**config.mk**
```make
export PLATFORM = ihp-sg13g2
export DESIGN_NAME = score_ctrl
export DESIGN_NICKNAME = d
export VERILOG_FILES = /design/src/rtl/score_ctrl.sv
export SDC_FILE = /design/constraint.sdc
export NUM_CORES = 1
export LEC_CHECK = 0
export BUFFER_PORTS_ARGS = -buffer_cell sg13g2_buf_4
export CAP_MARGIN = 20
export CORE_ASPECT_RATIO = 1.2
export CORE_MARGIN = 22
export CORE_UTILIZATION = 55
export CTS_CLUSTER_DIAMETER = 120
export DETAILED_ROUTE_END_ITERATION = 6
export GPL_ROUTABILITY_DRIVEN = 0
export PLACE_DENSITY = 0.88
export SLEW_MARGIN = 20
export SYNTH_ARGS = -nofsm -noshare
export SYNTH_HDL_FRONTEND = slang
export SYNTH_SLANG_ARGS = --single-unit
export TNS_END_PERCENT = 50
```
**constraint.sdc**
```tcl
create_clock -name clk -period 2.5 [get_ports clk]
set_clock_uncertainty 0.1 [all_clocks]
set_input_delay 0.25 -clock clk [delete_from_list [all_inputs] [get_ports clk]]
set_output_delay 0.25 -clock clk [all_outputs]
set_load 0.02 [all_outputs]
```
**src/rtl/score_ctrl.sv**
```systemverilog
// Two-player score keeper: counts points, spaces out serves with an idle
// delay, and declares a winner at WIN_SCORE. All outputs are registered.
module score_ctrl #(
  parameter int WIN_SCORE   = 9,
  parameter int SERVE_DELAY = 1000
) (
  input  logic       clk,
  input  logic       reset,
  input  logic       start,
  input  logic       point_p1,
  input  logic       point_p2,
  output logic [3:0] score_p1,
  output logic [3:0] score_p2,
  output logic       serve,
  output logic       serve_side,
  output logic       game_over,
  output logic       winner
);

  typedef enum logic [1:0] {IDLE, SERVE_WAIT, PLAY, GAME_OVER} state_t;

  localparam logic [3:0]  WIN = 4'(WIN_SCORE);
  localparam logic [15:0] DLY = 16'(SERVE_DELAY);

  state_t      state, state_n;
  logic [15:0] cnt, cnt_n;
  logic [3:0]  s1_n, s2_n, inc1, inc2;
  logic        serve_n, side_n, go_n, win_n;
  logic        solo_p1, solo_p2;

  // Saturating increments; a score can never pass WIN_SCORE.
  assign inc1    = (score_p1 < WIN) ? score_p1 + 4'd1 : score_p1;
  assign inc2    = (score_p2 < WIN) ? score_p2 + 4'd1 : score_p2;
  assign solo_p1 = point_p1 & ~point_p2;
  assign solo_p2 = point_p2 & ~point_p1;

  always_ff @(posedge clk or posedge reset) begin
    if (reset) begin
      state      <= IDLE;
      cnt        <= '0;
      score_p1   <= '0;
      score_p2   <= '0;
      serve      <= 1'b0;
      serve_side <= 1'b0;
      game_over  <= 1'b0;
      winner     <= 1'b0;
    end else begin
      state      <= state_n;
      cnt        <= cnt_n;
      score_p1   <= s1_n;
      score_p2   <= s2_n;
      serve      <= serve_n;
      serve_side <= side_n;
      game_over  <= go_n;
      winner     <= win_n;
    end
  end

  always_comb begin
    state_n = state;
    case (state)
      IDLE, GAME_OVER: if (start) state_n = SERVE_WAIT;
      SERVE_WAIT:      if (cnt == 16'd0) state_n = PLAY;
      PLAY: begin
        if (solo_p1)                  state_n = (inc1 == WIN) ? GAME_OVER : SERVE_WAIT;
        else if (solo_p2)             state_n = (inc2 == WIN) ? GAME_OVER : SERVE_WAIT;
        else if (point_p1 & point_p2) state_n = SERVE_WAIT;
      end
      default:         state_n = IDLE;
    endcase
  end

  always_comb begin
    cnt_n   = cnt;
    s1_n    = score_p1;
    s2_n    = score_p2;
    serve_n = 1'b0;
    side_n  = serve_side;
    go_n    = game_over;
    win_n   = winner;
    case (state)
      IDLE, GAME_OVER: if (start) begin
        cnt_n  = DLY;
        s1_n   = '0;
        s2_n   = '0;
        side_n = 1'b0;
        go_n   = 1'b0;
      end
      SERVE_WAIT: begin
        if (cnt == 16'd0) serve_n = 1'b1;
        else              cnt_n   = cnt - 16'd1;
      end
      PLAY: begin
        // Loser of the rally serves next; a let keeps the server.
        if (solo_p1) begin
          s1_n   = inc1;
          side_n = 1'b1;
        end else if (solo_p2) begin
          s2_n   = inc2;
          side_n = 1'b0;
        end
        if (state_n == GAME_OVER) begin
          go_n  = 1'b1;
          win_n = solo_p2;
        end else if (state_n == SERVE_WAIT) begin
          cnt_n = DLY;
        end
      end
      default: ;
    endcase
  end

endmodule

```
==> summary.md, run 1 <==
| Metric | Value |
|---|---|
| CTS HTree Levels | 3 |
| Layout Cells excl Fill | 212 |
| Max-fanout violation count | 0 |
| Sequential share of the synthesized area | 50.85% |
| Metal2 wire length | 2549 µm |
| Arr. time, crit path | 1.37 ns |
| Tcrit/Tclk final | 55.47% |
| Metal3 Wirelength | 2033 µm |
| Largest net degree at the start of global routing | 9 |
| Synthesized Nets | 187 |
| Die W | 110.2 µm |
| Power Dens Cells | 270.8 nW/µm² |
| Max FO, Critical Path | 6 |
| CP startpoint kind | register |
| Total track usage | 5.283% |
| Hold_buf cts | 0 |
| Leakage | 127.2 nW |
| Max Clk Rate | 0.7211 GHz |
| Final setup violation count | 0 |
| Die Ht | 123.4 µm |
| Mapped Area | 2890 µm² |
| Slew @ Worst Pin | 0.3402 ns |
| Initial antenna violation count | 0 |
| RSZ-0062 raised after global routing | false |
| Max cap viols | 0 |
| DP HPWL | 3686 µm |
| Grt total ovfl | 0 |
| Min Tclk post-route | 1.387 ns |
| Share of cells above drive strength 1 | 14.62% |
| CTS Sinks | 30 |
| Worst hold path type | in -> reg |
| Placed cell count | 201 |
| Slew Viols, Final | 0 |
| Full die area | 13600 µm² |
| Core box area | 4971 µm² |
| Max VDD drop | 0.002342 V |
| TritonCTS Buffers | 9 |
| Initial core utilization | 58.14% |
| Crit end category | register |
| Final net count | 217 |
| Initial DRC count | 97 |
| Status | finished clean |
| Syn_area_per_cell | 15.88 µm² |
| Area grow syn2layout | 12.81% |
| CTS tree | built |
| Clk slew on worst S/H paths | 0.04 ns |
| Final core occ | 65.58% |
| Via/cell ratio | 6.712 |
| Worst EP required | 2.48 ns |
| Final Power | 0.8830 mW |
| Post_cts resized | 0 |
| DRC | 0 |
| Distinct cell type count after synthesis | 31 |
| Final WL | 4831 µm |
| First-pass GRT wire length | 7891 µm |
| Warnings from Yosys | 1 |
| Clock Path Buffers | 2 |
| IO Port Bufs | 16 |
| Top-level I/O count | 17 |
| # rows | 20 |
| Worst skew pair latency | 0.22 ns |
| Ant. Diodes | 0 |
| Via count | 1423 |
| Kind of critical path | reg -> reg |
| Post-CTS Setup Inserts | 0 |
| Synth Register Bits | 30 |
| Tapcell Cnt | 0 |
| Setup ws final | 1.113 ns |
| DR WL Metal4 | 248 µm |
| Setup TNS | 0 ns |
| Antenna-violating nets left | 0 |
| 1st-pass router iterations | 4 |
| Rel. slew slack | 86.43% |
| Count of final hold-check violations | 0 |
| Drt wl/cell | 22.79 µm |
| Synthesized instance count | 182 |
| Root Driver | buf_4 |
| Place WS | 1.097 ns |
| Vias in the first global route | 1322 |
==> power breakdown <==
part / switching [mW] / total (mW) / internal (mW)
Sequential: 0.00216 / 0.613 / 0.610
Clock: 0.112 / 0.246 / 0.134
Combinational: 0.0146 / 0.0243 / 0.00968
==> synthesized netlist by cell type, drive strengths merged <==
cell | count | area, µm²
nor2b | 1 | 12.70
nand4 | 3 | 32.66
and2 | 3 | 27.22
inv | 22 | 121.6
buf | 4 | 54.43
a22oi | 5 | 54.24
nor3 | 12 | 116.1
nor4 | 5 | 76.20
xnor2 | 4 | 58.06
xor2 | 2 | 29.03
dfrbpq | 30 | 1470
o21ai | 23 | 208.7
or2 | 6 | 54.43
nand2 | 11 | 79.83
or3 | 2 | 25.40
a21oi | 12 | 108.9
a21o | 5 | 65.32
and4 | 1 | 14.52
and3 | 2 | 25.40
or4 | 2 | 29.03
nand3 | 2 | 18.14
a221oi | 2 | 29.03
nor2 | 16 | 116.1
nand2b | 7 | 63.50
==> logic make-up after synthesis <==
| kind of cell | synth area share, % |
|---|---|
| and+or+nand+nor | 23.92 |
| AOI/OAI and AO/OA | 16.13 |
| DFF | 50.85 |
| buffers and inverters | 6.090 |
| xor gates and xnor gates | 3.013 |
==> cell type report <==
cell class,instances,area (µm²)
fill,246,1711
sequential,30,1470
multi-input combinational,126,1245
timing repair buffer,23,283.0
clock buffer,9,130.6
inverter,22,121.6
clock inverter,2,10.89
==> worst max-delay path, cell delays in order (launching register included) <==
cell      delay (ns)
dfrbpq_1        0.23
nor2b_2         0.14
a21oi_1         0.08
a221oi_1        0.33
nor2_1          0.25
o21ai_1         0.13
==> path summary, 6_finish.rpt <==
path                              from  slack, ns  cells past startpoint           to
max                        score_p2[3]       1.11                      5      cnt[10]
min                           point_p1       0.11                      2       winner
max reg2reg                score_p2[3]       1.11                      5      cnt[10]
min reg2reg                    cnt[15]       0.19                      2      cnt[14]
max in group asynchronous        reset       1.65                      4  score_p2[1]
min in group asynchronous        reset       0.17                      2       cnt[6]
==> routing by layer <==
layer / global-route usage (%) / part of all wire [%] / up-vias
Metal1: - / - / 709
Metal2: 14.48 / 53 / 653
Metal3: 7.524 / 42 / 61
Metal4: 0 / 5.1 / 0
Metal5: 0 / 0 / -
==> sequential cells by signal (all words and copies together) (netlist names) <==
signal      count
cnt            16
game_over       1
score_p1        4
score_p2        4
serve           1
serve_side      1
state           2
winner          1
==> layout by cell type, fill, tap and decap left out <==
master    count
nor3_2        1
nand2b_1      7
buf_1         7
dfrbpq_1     30
inv_2         1
a221oi_1      2
nor3_1       11
nor2_1       16
nor4_1        3
or3_1         2
nand4_1       3
nand2_1      11
o21ai_1      23
inv_1        23
a21o_1        4
xnor2_1       4
nand3_1       2
a21oi_1      12
and3_1        2
or4_1         2
nor2b_2       1
a22oi_1       5
and2_1        3
or2_1         6
a21o_2        1
and4_1        1
nor4_2        2
buf_4        25
xor2_1        2
==> through the flow <==
step	hold WS, ns	cell area [µm²]
2_1_floorplan	0.1558	2890
3_3_place_gp	0.1733	3119
3_5_place_dp	0.1794	3119
4_1_cts	0.09704	3260
5_1_grt	0.08683	3260
6_report	0.1065	3260
Power figures use the tool's default switching activity.
==> inputs of run 2 (changes only) <==
Settings changed: ABC_AREA from default to 1, CORE_UTILIZATION 55 to 53, PLACE_DENSITY 0.88 to 0.89.
Clock period 2.5 ns to 1.2 ns, I/O delays scaled along.
==> run 2 against run 1 <==
  * The flow now finishes with violations (negative setup slack)
  * Final cell count rose by 39%
  * Wire length rose by 28%
  * Sequential share of layout area fell by 7.6 points
  * Synthesized cell count grew 16%
  * Critical path depth is 7 higher
  * Register-to-register slack got worse by 1.5 ns
  * Power grew to 3.8 times the previous value
  * Critical path type unchanged
==> summary.md, run 2 <==
| Metric | Value |
|---|---|
| Status | finished with violations (was finished clean) |
| Failing checks | negative setup slack |
| Multi-input combinational cell area | 1393 µm² (was 1245 µm²) |
| Tapcell Cnt | 0 (unchanged) |
| Most common cell after layout, fill and taps aside | buf_1 (was dfrbpq_1) |
| TritonCTS Buffers | 9 (unchanged) |
| Top post-synthesis cells by count | 52 x nand2_1, 30 x dfrbpq_1, 29 x inv_1 (was 30 x dfrbpq_1, 23 x o21ai_1, 21 x inv_1) |
| Placed instance area | 3534 µm² (was 3119 µm²) |
| Combinational share of power | 29.3% (was 2.7%) |
| Filler cells | 221 (was 246) |
| Via/cell ratio | 5.946 (was 6.712) |
| Max FO, Critical Path | 6 (unchanged) |
| Warnings from Yosys | 1 (unchanged) |
| Vias in the first global route | 1643 (was 1322) |
| CP startpoint kind | register (unchanged) |
| Max VDD drop | 0.007640 V (was 0.002342 V) |
| Rel. slew slack | 91.06% (was 86.43%) |
| Register area | 1477 µm² (was 1470 µm²) |
| Commonest non-fill, non-tap cells in the layout | 52 x buf_1, 32 x nand2_1, 28 x inv_1, 28 x buf_4, 26 x dfrbpq_1 (was 30 x dfrbpq_1, 25 x buf_4, 23 x inv_1, 23 x o21ai_1, 16 x nor2_1) |
| Largest net degree at the start of global routing | 9 (unchanged) |
| Ys flop type | dfrbpq_1 (unchanged) |
| Worst skew pair latency | 0.22 ns (about the same) |
| Final WL | 6184 µm (was 4831 µm) |
| Share of the synthesized area in the top cell type | 49.66% (was 50.85%) |
| Area contributors post-synth | dfrbpq_1 50%, nand2_1 13%, nand3_1 7.1% (was dfrbpq_1 51%, o21ai_1 7.2%, nor2_1 4.0%) |
| Grt total ovfl | 0 (unchanged) |
| Number of flip-flops in the largest register | 16 (unchanged) |
| Worst hold path type | in -> reg (unchanged) |
| Initial core utilization | 55.08% (was 58.14%) |
| Mapped Area | 2959 µm² (was 2890 µm²) |
| Clk network pwr share | 17.4% (was 27.9%) |
| DP HPWL | 4224 µm (was 3686 µm) |
| Slew @ Worst Pin | 0.2241 ns (was 0.3402 ns) |
| Regs by FF count | cnt x16, score_p1 x4, score_p2 x4 (unchanged) |
| Top-count cell post-synth | nand2_1 (was dfrbpq_1) |
| CTS HTree Levels | 3 (unchanged) |
| # rows | 21 (was 20) |
| Top-level I/O count | 17 (unchanged) |
| Core box area | 5372 µm² (was 4971 µm²) |
| Drt wl/cell | 20.96 µm (was 22.79 µm) |
| Ant. Diodes | 0 (unchanged) |
| Layout Cells excl Fill | 295 (was 212) |
| Die W | 112.2 µm (was 110.2 µm) |
| Max cap viols | 0 (unchanged) |
| Placed cell count | 274 (was 201) |
| Min Hold Slack | 0.1134 ns (was 0.1065 ns) |
| Tcrit/Tclk final | 132.8% (was 55.47%) |
| Synthesized instance count | 212 (was 182) |
| Synthesized Nets | 217 (was 187) |
| Arr. time, crit path | 1.59 ns (was 1.37 ns) |
| Worst EP required | 1.20 ns (was 2.48 ns) |
| Clk slew on worst S/H paths | 0.04 ns (about the same) |
| Fin area | 3941 µm² (was 3260 µm²) |
| Antenna-violating nets left | 0 (unchanged) |
| CTS tree | built (unchanged) |
| Synth Register Bits | 30 (unchanged) |
| Final net count | 295 (was 217) |
| Reg power frac | 53.3% (was 69.4%) |
| IO Port Bufs | 16 (unchanged) |
| Min Tclk post-route | 1.594 ns (was 1.387 ns) |
| Initial DRC count | 75 (was 97) |
| Sequential share of the synthesized area | 49.66% (was 50.85%) |
| 1st-pass router iterations | 4 (unchanged) |
| CTS Sinks | 30 (unchanged) |
| Area grow syn2layout | 33.17% (was 12.81%) |
| Area leader, netlist | dfrbpq_1 (unchanged) |
| Total track usage | 6.194% (was 5.283%) |
| Place WS | -0.3613 ns (was 1.097 ns) |
| Root Driver | buf_4 (unchanged) |
| Top reg by flops | cnt (unchanged) |
| Distinct cell type count after synthesis | 23 (was 31) |
| Max Clk Rate | 0.6275 GHz (was 0.7211 GHz) |
| Setup ws final | -0.3935 ns (was 1.113 ns) |
| Internal | 2.456 mW (was 0.7537 mW) |
| Slew Viols, Final | 0 (unchanged) |
| Via count | 1754 (was 1423) |
| RSZ-0062 raised after global routing | true (was false) |
| Sw Share | 26.94% (was 14.62%) |
| First-pass GRT wire length | 9590 µm (was 7891 µm) |
| Clock Path Buffers | 2 (unchanged) |
| Share of cells above drive strength 1 | 26.44% (was 14.62%) |
| Max-fanout violation count | 0 (unchanged) |
| Initial antenna violation count | 0 (unchanged) |
| Kind of critical path | reg -> reg (unchanged) |
| Net Sw Power | 0.9059 mW (was 0.1291 mW) |
| Die Ht | 125.9 µm (was 123.4 µm) |
| Count of final hold-check violations | 0 (unchanged) |
| Syn_area_per_cell | 13.96 µm² (was 15.88 µm²) |
| Power Dens Cells | 853.1 nW/µm² (was 270.8 nW/µm²) |
| Full die area | 14120 µm² (was 13600 µm²) |
| Leakage | 120.7 nW (was 127.2 nW) |
| Final setup violation count | 21 (was 0) |
| DRC | 0 (unchanged) |
| Crit end category | register (unchanged) |
## run 2: changes by cell type in the layout (fill, tap and decap cells not counted), moves of 4 or more
cell,previous run,this run
buf_1,7,52
nand2_2,0,22
nand2_1,11,32
nand3_1,2,23
o21ai_1,23,5
nor3_2,1,7
or2_1,6,0
a22oi_1,5,0
inv_1,23,28
nand2b_1,7,2
buf_8,0,4
dfrbpq_1,30,26
dfrbpq_2,0,4
xnor2_1,4,0
## run 2: repair_timing
item                       4_1_cts  5_1_grt
gates resized for setup         14       27
setup buffers                    3        2
hold buffers                     0        0
pin swaps                        1        5
setup endpoints to repair       24       28
## run 2: path summary, 6_finish.rpt
kind | cells past startpoint | slack [ns] | from | to
setup reg to reg | 12 | -0.39 | cnt[0] | cnt[13]
setup / recovery | 12 | -0.39 | cnt[0] | cnt[13]
hold reg to reg | 2 | 0.20 | winner | winner
min in group asynchronous | 2 | 0.14 | reset | cnt[0]
max in group asynchronous | 3 | 0.56 | reset | game_over
hold / removal | 4 | 0.11 | point_p2 | serve_side
## run 2: cell families after synthesis
group,after synthesis,synth area share [%]
flops,30,49.66
simple gates,123,34.95
buf+inv,34,7.235
compound gates,24,7.664
xor+xnor,1,0.4905
## run 2: routing by layer
metal,up-vias,track usage [%],wire length (µm)
Metal1,875,-,-
Metal2,775,17.01,3256
Metal3,104,8.610,2332
Metal4,0,0.2738,596
Metal5,-,0,0
## run 2: area by class of cell
type                            count  share of cell area, %
Sequential cell                    30                  37.48
Clock inverter                      2                 0.2762
Clock buffer                       14                  4.236
Multi-Input combinational cell    148                  35.36
Timing Repair Buffer               72                  18.51
Inverter                           29                  4.144
## run 2: stage by stage
stage                     utilization [%]  power [mW]  setup TNS, ns
after floorplan                         -       2.314         -7.145
after global placement              65.79       2.634         -4.232
after detailed placement            65.79       2.662         -6.112
after CTS                           70.55       3.270         -5.993
after global routing                73.35       3.547         -9.528
final                               73.35       3.362         -6.982
## run 2: worst max-delay path, cell delays in order, from the launching register on
cell	delay [ns]
dfrbpq_2	0.19
nor2_2	0.06
nand4_1	0.14
nor3_2	0.13
nand4_1	0.18
nor3_2	0.15
nand3_1	0.11
nand2_1	0.06
nand2_2	0.08
nand2_2	0.09
buf_8	0.10
nand2_2	0.05
nand2_2	0.04
## run 2: power groups by stage
stage	clock (mW)	sequential, mW	combinational, mW
floorplan	0	1.85	0.459
global placement	0	1.79	0.842
detailed placement	0	1.79	0.871
CTS	0.597	1.78	0.894
global route	0.643	1.81	1.10
finish	0.586	1.79	0.985
